### src/rtl/drum_strike_detector.sv
// Drum strike detector: watches the gyro strike axis for a downward swing,
// tracks its peak, and on release emits a one-cycle hit with the drum zone
// (from yaw/pitch captured at strike onset) and a 7-bit velocity.
//
// state    | meaning
// ---------+---------------------------------------------------------
// IDLE     | waiting for a qualified sample below the strike threshold
// STRIKE   | swing in progress, tracking the most negative gyro_y
// COOLDOWN | lockout after a hit, all samples ignored
module drum_strike_detector #(
  parameter logic signed [15:0] STRIKE_THRESH   = -16'sd2000,
  parameter logic signed [15:0] RELEASE_THRESH  = -16'sd500,
  parameter logic signed [15:0] YAW_LEFT        = -16'sd1000,
  parameter logic signed [15:0] YAW_RIGHT       = 16'sd1000,
  parameter logic signed [15:0] PITCH_HIGH      = 16'sd1500,
  parameter logic        [23:0] COOLDOWN_CYCLES = 24'd500000
) (
  input  logic               clk,
  input  logic               rst_n,
  input  logic               sample_strobe,
  input  logic               initialized,
  input  logic               error,
  input  logic               quat1_valid,
  input  logic signed [15:0] quat1_x,
  input  logic signed [15:0] quat1_y,
  input  logic signed [15:0] quat1_z,
  input  logic               gyro1_valid,
  input  logic signed [15:0] gyro1_x,
  input  logic signed [15:0] gyro1_y,
  input  logic signed [15:0] gyro1_z,
  output logic               hit_pulse,
  output logic [1:0]         hit_drum,
  output logic [6:0]         hit_velocity,
  output logic [7:0]         hit_count,
  output logic [1:0]         state_dbg
);

  localparam logic [1:0] IDLE     = 2'd0;
  localparam logic [1:0] STRIKE   = 2'd1;
  localparam logic [1:0] COOLDOWN = 2'd2;

  logic [1:0]         state;
  logic [1:0]         state_nxt;
  logic signed [15:0] peak;
  logic [1:0]         zone;
  logic [23:0]        cd_cnt;

  logic               qualified;
  logic               arm;
  logic               abort;
  logic               fire;
  logic [1:0]         zone_sel;
  logic [16:0]        mag;
  logic [16:0]        mag_shr;
  logic [6:0]         vel_calc;

  // Roll and the off-axis gyro channels are not used for detection.
  logic unused_inputs;
  assign unused_inputs = ^{quat1_x, gyro1_x, gyro1_z};

  // Sample qualification, strike arming, abort and release decode
  always_comb begin
    qualified = sample_strobe & initialized & ~error & quat1_valid & gyro1_valid;
    arm       = qualified && (gyro1_y < STRIKE_THRESH);
    abort     = error | ~initialized;
    fire      = (state == STRIKE) && !abort && qualified && (gyro1_y >= RELEASE_THRESH);
  end

  // Drum zone from current attitude; pitch overrides yaw
  always_comb begin
    zone_sel = 2'd2;
    if (quat1_y > PITCH_HIGH)      zone_sel = 2'd3;
    else if (quat1_z < YAW_LEFT)   zone_sel = 2'd0;
    else if (quat1_z < YAW_RIGHT)  zone_sel = 2'd1;
  end

  // Velocity: 17-bit negate so -32768 maps to +32768, then >>8 and clamp
  always_comb begin
    mag      = 17'd0 - {peak[15], peak};
    mag_shr  = mag >> 8;
    vel_calc = (mag_shr > 17'd127) ? 7'd127 : mag_shr[6:0];
  end

  // State register
  always_ff @(posedge clk or negedge rst_n) begin
    if (!rst_n) state <= IDLE;
    else        state <= state_nxt;
  end

  // Next-state logic
  always_comb begin
    state_nxt = state;
    case (state)
      IDLE:     if (arm) state_nxt = STRIKE;
      STRIKE: begin
        if (abort)     state_nxt = IDLE;
        else if (fire) state_nxt = COOLDOWN;
      end
      COOLDOWN: if (cd_cnt == 24'd0) state_nxt = IDLE;
      default:  state_nxt = IDLE;
    endcase
  end

  // Output decode
  always_comb begin
    state_dbg = state;
  end

  // Peak tracking and zone capture at strike onset
  always_ff @(posedge clk or negedge rst_n) begin
    if (!rst_n) begin
      peak <= '0;
      zone <= '0;
    end else if (state == IDLE && arm) begin
      peak <= gyro1_y;
      zone <= zone_sel;
    end else if (state == STRIKE && !abort && qualified && gyro1_y < peak) begin
      peak <= gyro1_y;
    end
  end

  // Cooldown down-counter, loaded on the hit edge
  always_ff @(posedge clk or negedge rst_n) begin
    if (!rst_n)                                  cd_cnt <= '0;
    else if (fire)                               cd_cnt <= COOLDOWN_CYCLES - 24'd1;
    else if (state == COOLDOWN && cd_cnt != '0)  cd_cnt <= cd_cnt - 24'd1;
  end

  // Hit outputs, updated on the release edge and held until the next hit
  always_ff @(posedge clk or negedge rst_n) begin
    if (!rst_n) begin
      hit_pulse    <= 1'b0;
      hit_drum     <= '0;
      hit_velocity <= '0;
      hit_count    <= '0;
    end else begin
      hit_pulse <= fire;
      if (fire) begin
        hit_drum     <= zone;
        hit_velocity <= vel_calc;
        hit_count    <= hit_count + 8'd1;
      end
    end
  end

endmodule

### config.mk
export PLATFORM = asap7
export DESIGN_NAME = drum_strike_detector
export DESIGN_NICKNAME = d
export VERILOG_FILES = /design/src/rtl/drum_strike_detector.sv
export SDC_FILE = /design/constraint.sdc
export NUM_CORES = 1
export LEC_CHECK = 0
export BUFFER_PORTS_ARGS = -buffer_cell BUFx4_ASAP7_75t_R
export CAP_MARGIN = 10
export CELL_PAD_IN_SITES_DETAIL_PLACEMENT = 1
export CELL_PAD_IN_SITES_GLOBAL_PLACEMENT = 2
export CORE_UTILIZATION = 32
export CORNER = TC
export DETAILED_ROUTE_END_ITERATION = 10
export GPL_TIMING_DRIVEN = 0
export PLACE_DENSITY = 0.74
export SLEW_MARGIN = 15
export SYNTH_ARGS = -nofsm -noshare
export SYNTH_HDL_FRONTEND = slang
export SYNTH_SLANG_ARGS = --single-unit
### constraint.sdc
# times in ps, capacitances in fF
create_clock -name clk -period 310 [get_ports clk]
set_clock_uncertainty 20 [all_clocks]
set_input_delay 31 -clock clk [delete_from_list [all_inputs] [get_ports clk]]
set_output_delay 31 -clock clk [all_outputs]
set_load 5 [all_outputs]
==> After elaboration in Yosys (flattened, before gate mapping) <==
Cells that the tools add are included.
{ "classes": {"n_bitwise": 7, "reduce_logical": 14, "mux": 13, "n_eq_ne": 5, "magnitude_cmp": 7, "add_sub_neg": 3} }
{ "op_table": {"columns": ["operator", "count"], "rows": [
  ["24-bit two-way mux", 2],
  ["16-bit by 11-bit less-than comparator with 1-bit output, second input constant", 2],
  ["16-bit two-way mux", 2],
  ["24-bit logical NOT", 1],
  ["24-bit nonzero test", 1],
  ["24-bit by 1-bit subtractor with 24-bit output, second input constant", 1],
  ["1-bit by 16-bit subtractor with 17-bit output, first input constant", 1],
  ["16-bit by 10-bit >= comparator with 1-bit output, second input constant", 1],
  ["16-bit by 12-bit > comparator with 1-bit output, second input constant", 1],
  ["16-bit by 12-bit less-than comparator with 1-bit output, second input constant", 1],
  ["16-bit less-than comparator", 1],
  ["2-bit two-way mux", 7],
  ["9-bit by 7-bit > comparator with 1-bit output, second input constant", 1],
  ["8-bit by 1-bit adder with 8-bit output, second input constant", 1],
  ["1-bit logical AND", 7],
  ["7-bit two-way mux", 1],
  ["2-bit case mux with 3 select lines", 1],
  ["1-bit AND", 4],
  ["2-bit != test, second input constant", 2],
  ["2-bit nonzero test", 2],
  ["3-bit != test, second input constant", 1],
  ["3-bit AND reduction", 1],
  ["2-bit by 1-bit equality test with 1-bit output, second input constant", 1],
  ["2-bit equality test, second input constant", 1],
  ["other kinds (4)", 5]
]} }
{ "totals": {"elab_cells": 57, "regBits": 62, "input_bits": 103, "output_inout_bits": 20} }

==> Logic depth before layout (Yosys ltp) <==
Gate-level depths: netlist of run 1.
{ "logic_depth": {"ltp_word": 9, "ltp_mapped": 9, "depth_no_buf": 7} }

==> Least setup slack after synthesis of run 1 <==
No wires, ideal clock.
{ "synth_path": {"kind": "register to register", "from": "register cd_cnt[3]", "to": "register cd_cnt[14]", "period_less_slack_ps": 344.9, "path_stages_with_launch": 8, "required_ps": 271.5, "arrival_ps": 306.3, "slack_ps": -34.9, "setup_time_ps": 18.5, "path_buffers": 1, "path_cell_list": "DFFASRHQNx1 > AND5x2 > AND4x1 > BUFx3 > OA211x2 > AND5x2 > XNOR2x1 > AND2x4"} }
{ "synth_via": {"elab_chain_cells": 3, "elab_cells_between_ends": 6, "classes_between": "1 x add/sub; 2 x mux; 3 x reduce/logical"} }
{ "synth_rtl": {"columns": ["item", "line", "text"], "rows": [
  ["start, declared", "46", "logic [23:0] cd_cnt;"],
  ["start signal, assigned", "125", "else if (fire) cd_cnt <= COOLDOWN_CYCLES - 24'd1;"],
  ["start signal, assigned", "126", "else if (state == COOLDOWN && cd_cnt != '0) cd_cnt <= cd_cnt - 24'd1;"],
  ["24-bit by 1-bit subtractor with 24-bit output / 24-bit nonzero test (equally long branches)", "126", null],
  ["24-bit two-way mux / 1-bit logical AND (equally long branches)", "126", null],
  ["24-bit two-way mux / 2-bit nonzero test (equally long branches)", null, null]
]} }
Several ways; a longest one is shown, not always the timed one. The select of a mux whose other input is x is not followed.
A chain may end at the register's enable or synchronous reset.

==> Worst setup path in the final report of run 1 <==
{ "layout_path": {"from": "register peak[13]", "to": "register peak[8]"} }
{ "layout_via": {"elab_chain_cells": 3} }
{ "layout_rtl": {"columns": ["item", "line", "text"], "rows": [
  ["start, declared", "44", "logic signed [15:0] peak;"],
  ["start signal, assigned", "115", "peak <= gyro1_y;"],
  ["start signal, assigned", "118", "peak <= gyro1_y;"],
  ["16-bit less-than comparator", "117", "end else if (state == STRIKE && !abort && qualified && gyro1_y < peak) begin"],
  ["1-bit logical AND", "117", null],
  ["2-bit nonzero test (no source line)", null, null]
]} }
No other way between the ends.

==> impl_table.tex, run 1 <==
\begin{tabular}{lr}
\hline
Metric & Value \\
\hline
\multicolumn{2}{l}{\textbf{Critical path}} \\
\quad Cell with the biggest individual delay on the critical path & DFFASRHQNx1 \\
\quad Cell repeated most along the worst path & BUFx6f \\
\quad Critical path's largest stage delay & about 62 ps \\
\quad Worst path cell trace & BUFx6f > XNOR2x1 > OR3x1 > OR4x1 > BUFx3 > NOR3x2 > BUFx6f > OA21x2 > AO211x2 \\
\quad Worst Reg-to-Reg Cells & 9 \\
\quad Critical Path RT & 336 ps \\
\quad Setup CP Type & reg2reg \\
\quad Crit start category & register \\
\quad Data arrival time of the critical path & approximately 360 ps \\
\quad Element type at the critical path end & register \\
\quad Crit path max fanout & 7 \\
\multicolumn{2}{l}{\textbf{Pwr}} \\
\quad Maximum vdd drop & 2.67 mV \\
\quad Total power divided by cell area & 9580 mW/mm\^{}2 \\
\quad Total leakage power & slightly below 90 nW \\
\quad Power Total & 0.829 mW \\
\multicolumn{2}{l}{\textbf{Detailed routing}} \\
\quad Detail Route M3 WL & 785 um \\
\quad Wire length reported by the detailed router & around 1600 um \\
\quad Mean routed wirelength per cell & 2.12 um \\
\quad M4 wire length & about 130 um \\
\quad Length of routed wiring on M2 & 635 um \\
\quad Routed via count divided by cell count & approximately 6.7 \\
\quad DR vias & 5087 \\
\quad Antenna Violating Nets Remaining & 0 \\
\quad Initial DRC count & 77 \\
\quad DR DRC count & 0 \\
\quad Pre-Repair DR Iteration Count & 4 \\
\quad Top Layer Used & M5 \\
\multicolumn{2}{l}{\textbf{STA}} \\
\quad Max Slew Vio Count & 0 \\
\quad Worst-case setup margin in the final layout & -24.0 ps \\
\quad Max-slew headroom at the worst pin & 56.4\% \\
\quad Min Hold Slack & between 0.3 and 0.4 ps \\
\quad Least-Margin Pin Slew & roughly 140 ps \\
\quad Tmin final & 334 ps \\
\quad Share of the clock period used by the worst path & 108\% \\
\quad Setup repair after global routing missed its margin & true \\
\quad Final setup vio count & 38 \\
\quad Number of hold violations in the final report & 0 \\
\quad Upper clock frequency limit & 2990 MHz \\
\multicolumn{2}{l}{\textbf{Job}} \\
\quad Reported max-cap violation count & 0 \\
\multicolumn{2}{l}{\textbf{CTS}} \\
\quad CTS tree & built \\
\quad Maximum root-to-sink buffer count & 2 \\
\quad Clock-pin slew on the worst setup and hold paths & 22 ps \\
\quad Number of clock sinks & 62 \\
\quad Number of H-tree branching levels & 3 \\
\quad Inserted Clock Buffers & 9 \\
\quad Clock latency at the later pin of the worst-skew pair & about 64 ps \\
\quad Root buffer cell & BUFx4 \\
\multicolumn{2}{l}{\textbf{Logic synthesis}} \\
\quad Dominant synthesized flop cell & DFFASRHQNx1 \\
\quad Area share of the largest cell type after synthesis & between 30\% and 40\% \\
\quad Number of instances in the synthesized netlist & between 400 and 500 \\
\quad Synth cell types & 41 \\
\quad Async set-reset flop share out of synthesis & between 90\% and 100\% \\
\quad Netlist area before placement & 62.4 um\^{}2 \\
\quad Average instance area after synthesis & between 0.1 and 0.15 um\^{}2 \\
\quad Share of the yosys chip area belonging to registers & 37.7\% \\
\quad Cell type with the highest aggregate area in the netlist & DFFASRHQNx1 \\
\quad Warning count from the yosys run & 1 \\
\quad Top post-synthesis cells by area & DFFASRHQNx1 (38\%), OA21x2 (4.7\%), XNOR2x2 (4.6\%) \\
\quad Flop and latch count out of synthesis & 62 \\
\multicolumn{2}{l}{\textbf{Global routing}} \\
\quad Total routing usage reported by global routing & $\sim$7.6\% \\
\quad Vias in the first global route & 5110 \\
\quad Wire length of the first global-routing pass & approximately 2500 um \\
\quad GRT Residual Overflow & 0 \\
\quad Pin count of the biggest net entering global routing & 63 \\
\multicolumn{2}{l}{\textbf{Die}} \\
\quad I/O pin count & 123 \\
\quad Die extent in x & 16.0 um \\
\quad Die ar. & 255 um\^{}2 \\
\quad Effective utilization at floorplan & 32.5\% \\
\quad CORE AREA & around 190 um\^{}2 \\
\quad Die height & 16.0 um \\
\quad Site Rows & between 50 and 60 \\
\multicolumn{2}{l}{\textbf{Layout}} \\
\quad Filler instances & around 1200 \\
\quad Multi-input logic area & roughly 37 um\^{}2 \\
\quad Net count reported at finish & 750 \\
\quad Cell Count, Final, Fillers Out & 754 \\
\quad Final Util & 45.1\% \\
\quad Register area & 23.5 um\^{}2 \\
\quad Fraction of final layout cells with drive strength greater than 1 & 46.8\% \\
\quad Antenna diode instance count & 0 \\
\quad Growth of design area from synthesis to finish & 38.8\% \\
\multicolumn{2}{l}{\textbf{Min path}} \\
\quad Class of the tightest hold or removal check & in2async \\
\multicolumn{2}{l}{\textbf{Placement}} \\
\quad RePlAce Congestion & 0.565 \\
\quad Detailed-placement wirelength estimate & 1130 um \\
\quad Port-buffer cells & 71 \\
\quad Pre-CTS WS & -44.4 ps \\
\quad Cells after DPL & 671 \\
\multicolumn{2}{l}{\textbf{Run status}} \\
\quad Outcome & finished with violations \\
\quad Failing checks & negative setup slack \\
\hline
\end{tabular}
-- flip-flops by register name (all words and copies together) (netlist names) --
signal / count
peak: 16
state_dbg: 2
cd_cnt: 24
hit_pulse: 1
zone: 2
hit_count: 8
hit_velocity: 7
hit_drum: 2
-- placed cells by master (no fill, tap or decap), types with 16 or more instances in the layout --
cell type    count
BUFx4           80
DFFASRHQNx1     62
TIEHIx1         62
BUFx3           50
INVx1           46
OA21x2          29
NOR2x1          25
OR3x1           21
BUFx6f          19
AOI21x1         18
XNOR2x2         18
BUFx2           18
AO32x1          16
-- where the power goes --
group / total [mW] / switching, mW / internal (mW) / leakage (nW)
logic: 0.390 / 0.171 / 0.220 / 73.5
clock network: 0.189 / 0.0956 / 0.0930 / 2.24
registers: 0.250 / 0.0224 / 0.228 / 11.4
total: 0.829 / 0.289 / 0.540 / 87.2
-- layer usage --
metal	up-vias	global-route usage, %
M7	-	0
M6	0	0
M5	0	2.50
M4	39	2.74
M3	216	15.5
M2	2898	16.3
M1	1934	-
-- per-stage QoR --
| step | setup TNS, ps | area, um^2 |
|---|---|---|
| 2_1_floorplan | -361 | 66.8 |
| 3_3_place_gp | -925 | 77.0 |
| 3_5_place_dp | -1047 | 77.0 |
| 4_1_cts | -705 | 84.4 |
| 5_1_grt | -892 | 86.5 |
| 6_report | -614 | 86.5 |
-- critical path: cells and delay by family, from the launching register on --
| family | cells | cell delay (ps) |
|---|---|---|
| simple gates | 3 | 94 |
| buf+inv | 3 | 73 |
| flops | 1 | 62 |
| compound gates | 2 | 42 |
| xor+xnor | 1 | 22 |
-- repair_timing --
action,4_1_cts,5_1_grt
endpoints found under the setup margin,51,45
hold buffers,11,1
pin swaps,30,15
gates cloned,2,0
setup buffers,39,15
endpoints found under the hold margin,69,1
-- cell families after synthesis --
family / count (synthesis) / synth area share (%)
and+or+nand+nor: 150 / 23.9
AOI/OAI and AO/OA: 122 / 23.9
buffers and inverters: 75 / 7.46
DFF: 62 / 37.7
xor gates and xnor gates: 27 / 7.04
other: 1 / 0.0701
-- final timing paths --
check	to	slack (ps)	from
setup / recovery	peak[8]$_DFFE_PN0P_	-24	peak[13]$_DFFE_PN0P_
hold / removal	cd_cnt[7]$_DFFE_PN0P_	0.3	rst_n
setup reg to reg	peak[8]$_DFFE_PN0P_	-24	peak[13]$_DFFE_PN0P_
hold reg to reg	hit_velocity[3]$_DFFE_PN0P_	36	hit_velocity[3]$_DFFE_PN0P_
max in group asynchronous	cd_cnt[19]$_DFFE_PN0P_	216	rst_n
min in group clk	peak[3]$_DFFE_PN0P_	4	gyro1_y[3]
-- layout make-up --
cell class	instances	area share, %
repair buffers	139	15.7
clock inverters	4	0.387
plain buffers	25	3.52
tie cells	62	3.13
flip-flops and latches	62	27.2
well taps	102	3.44
inverters	49	2.54
clock buffers	12	1.70
multi-input cells	299	42.5
-- cell usage after synthesis (2+ instances only) --
master / n
BUFx3: 6
AND5x1: 18
BUFx6f: 6
AND2x2: 12
AOI21x1: 18
NOR2x1: 27
DFFASRHQNx1: 62
BUFx2: 13
INVx1: 47
AND2x4: 2
OR4x1: 8
OA21x2: 29
XNOR2x1: 4
OR3x1: 21
AOI22x1: 9
AO22x1: 6
NAND3x1: 2
AND3x1: 15
NAND2x1: 17
OAI21x1: 5
OA211x2: 12
AOI211x1: 3
AO211x2: 7
AND5x2: 2
XNOR2x2: 18
OR2x2: 7
AO32x1: 16
OAI22x1: 2
AO21x1: 12
AND4x1: 16
XOR2x2: 5
No activity file was read; power rests on OpenSTA's default activity.
==> run 2, diff against run 1 <==
--- a/config.mk
+++ b/config.mk
@@ -5,13 +5,13 @@
 export SDC_FILE = /design/constraint.sdc
 export NUM_CORES = 1
 export LEC_CHECK = 0
-export BUFFER_PORTS_ARGS = -buffer_cell BUFx4_ASAP7_75t_R
 export CAP_MARGIN = 10
 export CELL_PAD_IN_SITES_DETAIL_PLACEMENT = 1
 export CELL_PAD_IN_SITES_GLOBAL_PLACEMENT = 2
-export CORE_UTILIZATION = 32
+export CORE_UTILIZATION = 37
 export CORNER = TC
 export DETAILED_ROUTE_END_ITERATION = 10
+export DONT_BUFFER_PORTS = 1
 export GPL_TIMING_DRIVEN = 0
 export PLACE_DENSITY = 0.74
 export SLEW_MARGIN = 15
==> impl_table.tex, run 2 (synthesized netlist as in run 1, its figures left out) <==
\begin{tabular}{lr}
\hline
Metric & Value \\
\hline
\multicolumn{2}{l}{\textbf{Layout}} \\
\quad Antenna diode instance count & 0 (unchanged) \\
\quad Number of flip-flops in the largest register & 24 (unchanged) \\
\quad Net count reported at finish & 722 (-3.7\%) \\
\quad Filler instances & 1111 (-10\%) \\
\quad Fraction of final layout cells with drive strength greater than 1 & 44.9\% (-1.9 points) \\
\quad Register ranked first by flip-flop count & cd\_cnt \\
\quad Leading registers by flop count & cd\_cnt: 24 flops, peak: 16 flops, hit\_count: 8 flops \\
\quad Cell Count, Final, Fillers Out & 718 (-4.8\%) \\
\quad Area of all placed cells without fillers & 82.9 um\^{}2 (-4.2\%) \\
\quad Final Util & 50.6\% (+5.5 points) \\
\quad Highest-count cells in the layout ignoring fill and taps & DFFASRHQNx1 (62), TIEHIx1 (62), BUFx3 (57), BUFx2 (56), INVx1 (46) \\
\quad Register area & 23.5 um\^{}2 (unchanged) \\
\quad Growth of design area from synthesis to finish & 32.9\% \\
\quad Multi-input logic area & 37.4 um\^{}2 (+1.8\%) \\
\multicolumn{2}{l}{\textbf{Placement}} \\
\quad RePlAce Congestion & 0.545 (-3.6\%) \\
\quad Post-detailed-placement cell area & 69.5 um\^{}2 (-9.7\%) \\
\quad Port-buffer cells & 0 (-100\%) \\
\quad Cells after DPL & 592 (-12\%) \\
\quad Detailed-placement wirelength estimate & 1050 um (-6.8\%) \\
\multicolumn{2}{l}{\textbf{Die}} \\
\quad Die extent in x & 15.0 um (-6.1\%) \\
\quad Die ar. & 224 um\^{}2 (-12\%) \\
\quad Site Rows & 47 (-7.8\%) \\
\quad I/O pin count & 123 (unchanged) \\
\quad CORE AREA & 164 um\^{}2 (-15\%) \\
\quad Effective utilization at floorplan & 38.1\% (+5.6 points) \\
\quad Die height & 15.0 um (-6.1\%) \\
\multicolumn{2}{l}{\textbf{Detailed routing}} \\
\quad Initial DRC count & 78 (+1.3\%) \\
\quad Mean routed wirelength per cell & 2.24 um (+6.0\%) \\
\quad Wire length reported by the detailed router & 1610 um (+0.94\%) \\
\quad Routed via count divided by cell count & 7.04 (+4.4\%) \\
\quad DR vias & 5056 (-0.61\%) \\
\quad DR DRC count & 0 (unchanged) \\
\quad Pre-Repair DR Iteration Count & 4 (unchanged) \\
\quad Antenna Violating Nets Remaining & 0 (unchanged) \\
\multicolumn{2}{l}{\textbf{Min path}} \\
\quad Start point of the worst hold path & error \\
\quad Destination of the worst hold path & peak[15]\$\_DFFE\_PN0P\_ \\
\quad Hold path cells & 5 \\
\quad Class of the tightest hold or removal check & in2reg \\
\multicolumn{2}{l}{\textbf{STA}} \\
\quad Share of the clock period used by the worst path & 109\% (+1.6 points) \\
\quad Min Hold Slack & 2.37 ps (+2.05 ps) \\
\quad Worst-case setup margin in the final layout & -29.0 ps (-5.00 ps) \\
\quad Max Slew Vio Count & 0 (unchanged) \\
\quad Upper clock frequency limit & 2950 MHz (-1.5\%) \\
\quad Max-slew headroom at the worst pin & 67.3\% (+11 points) \\
\quad Final sum of negative setup slack & -561 ps (+52.8 ps) \\
\quad Final setup vio count & 36 (-5.3\%) \\
\quad Tmin final & 339 ps (+5.00 ps) \\
\quad Setup repair after global routing missed its margin & true \\
\quad Number of hold violations in the final report & 0 (unchanged) \\
\quad Least-Margin Pin Slew & 105 ps (-35.0 ps) \\
\multicolumn{2}{l}{\textbf{CTS}} \\
\quad Maximum root-to-sink buffer count & 2 (unchanged) \\
\quad Number of H-tree branching levels & 3 (unchanged) \\
\quad Clock-pin slew on the worst setup and hold paths & 22 ps (about the same) \\
\quad Inserted Clock Buffers & 9 (unchanged) \\
\quad CTS tree & built \\
\quad Number of clock sinks & 62 (unchanged) \\
\quad Clock latency at the later pin of the worst-skew pair & 64 ps (about the same) \\
\quad Root buffer cell & BUFx4 \\
\multicolumn{2}{l}{\textbf{Global routing}} \\
\quad Total routing usage reported by global routing & 8.65\% (+1.1 points) \\
\quad GRT Residual Overflow & 0 (unchanged) \\
\quad Vias in the first global route & 4925 (-3.6\%) \\
\quad Wire length of the first global-routing pass & 2480 um (-1.2\%) \\
\quad Pin count of the biggest net entering global routing & 63 (unchanged) \\
\multicolumn{2}{l}{\textbf{Critical path}} \\
\quad Setup CP Type & reg2reg \\
\quad Element type at the critical path end & register \\
\quad Crit path max fanout & 5 (-2) \\
\quad Terminus of the critical flop-to-flop path & peak[1]\$\_DFFE\_PN0P\_ \\
\quad Critical R2R Launch & peak[12]\$\_DFFE\_PN0P\_ \\
\quad Data arrival time of the critical path & 377 ps (+17 ps) \\
\quad First element of the critical path & peak[12]\$\_DFFE\_PN0P\_ \\
\quad Critical Path RT & 348 ps (+12 ps) \\
\quad Worst Reg-to-Reg Cells & 9 (unchanged) \\
\quad Crit start category & register \\
\quad Flop2flop setup slack & -29 ps (-5 ps) \\
\multicolumn{2}{l}{\textbf{Pwr}} \\
\quad Maximum vdd drop & 2.65 mV (-0.73\%) \\
\quad Total leakage power & 81.1 nW (-7.0\%) \\
\quad Total power divided by cell area & 9690 mW/mm\^{}2 (+1.1\%) \\
\multicolumn{2}{l}{\textbf{Run status}} \\
\quad Failing checks & negative setup slack \\
\quad Outcome & finished with violations \\
\multicolumn{2}{l}{\textbf{Job}} \\
\quad Reported max-cap violation count & 0 (unchanged) \\
\hline
\end{tabular}
==> run 2: cell count changes in the layout (fill, tap and decap cells not counted), moves of 3 or more <==
cell,delta
AND5x1,-3
BUFx3,+7
BUFx2,+38
BUFx4,-71
BUFx4f,-3
AND5x2,+3
==> run 2: final cells by class <==
type / count / share of cell area [%]
multi-input cells: 300 / 45.1
inverters: 49 / 2.66
clock inverters: 4 / 0.422
flip-flops and latches: 62 / 28.4
clock buffers: 12 / 1.65
plain buffers: 20 / 2.81
tie cells: 62 / 3.27
repair buffers: 115 / 12.4
well taps: 94 / 3.31
==> run 2: worst max-delay path by stage <==
stage                             end  slack, ps  cells after the start
2_1_floorplan  cd_cnt[21]$_DFFE_PN0P_        -29                      8
3_3_place_gp   cd_cnt[21]$_DFFE_PN0P_        -41                      7
3_5_place_dp   cd_cnt[21]$_DFFE_PN0P_        -43                      7
4_1_cts           peak[5]$_DFFE_PN0P_        -30                      8
5_1_grt           peak[4]$_DFFE_PN0P_        -36                      9
6_report          peak[1]$_DFFE_PN0P_        -29                      9
==> run 2: metal layers <==
metal	track usage [%]	wire (um)	up-vias
M1	-	-	1881
M6	0	0	0
M2	19.0	638	2862
M4	2.94	141	46
M7	0	0	-
M3	17.3	779	267
M5	2.98	50	0
==> run 2: worst max-delay path: stages (launching register included) <==
cell and delay [ps]:
DFFASRHQNx1 61, BUFx6f 21, BUFx6f 16, NOR2x2 10
OR3x1 34, OR4x1 46, OR3x1 41, BUFx3 31
AND5x2 25, OR3x1 27
==> run 2: repair_timing <==
item,4_1_cts,5_1_grt
cloned,3,1
hold endpoints to repair,81,2
hold buffers,48,3
pin swaps,39,21
setup buffers,48,13
endpoints found under the setup margin,55,44
==> run 2: power by group <==
part	switching [mW]	internal (mW)	leakage (nW)	total (mW)
clock network	0.0942	0.0858	2.10	0.180
registers	0.0237	0.228	11.4	0.252
logic	0.166	0.206	67.6	0.371
==> run 2: stage by stage <==
stage | total power, mW | setup slack (ps)
after CTS | 0.790 | -29.5
after global routing | 0.832 | -36.0
after global placement | 0.533 | -40.8
after floorplan | 0.511 | -29.0
after detailed placement | 0.538 | -43.0
final | 0.803 | -29.0
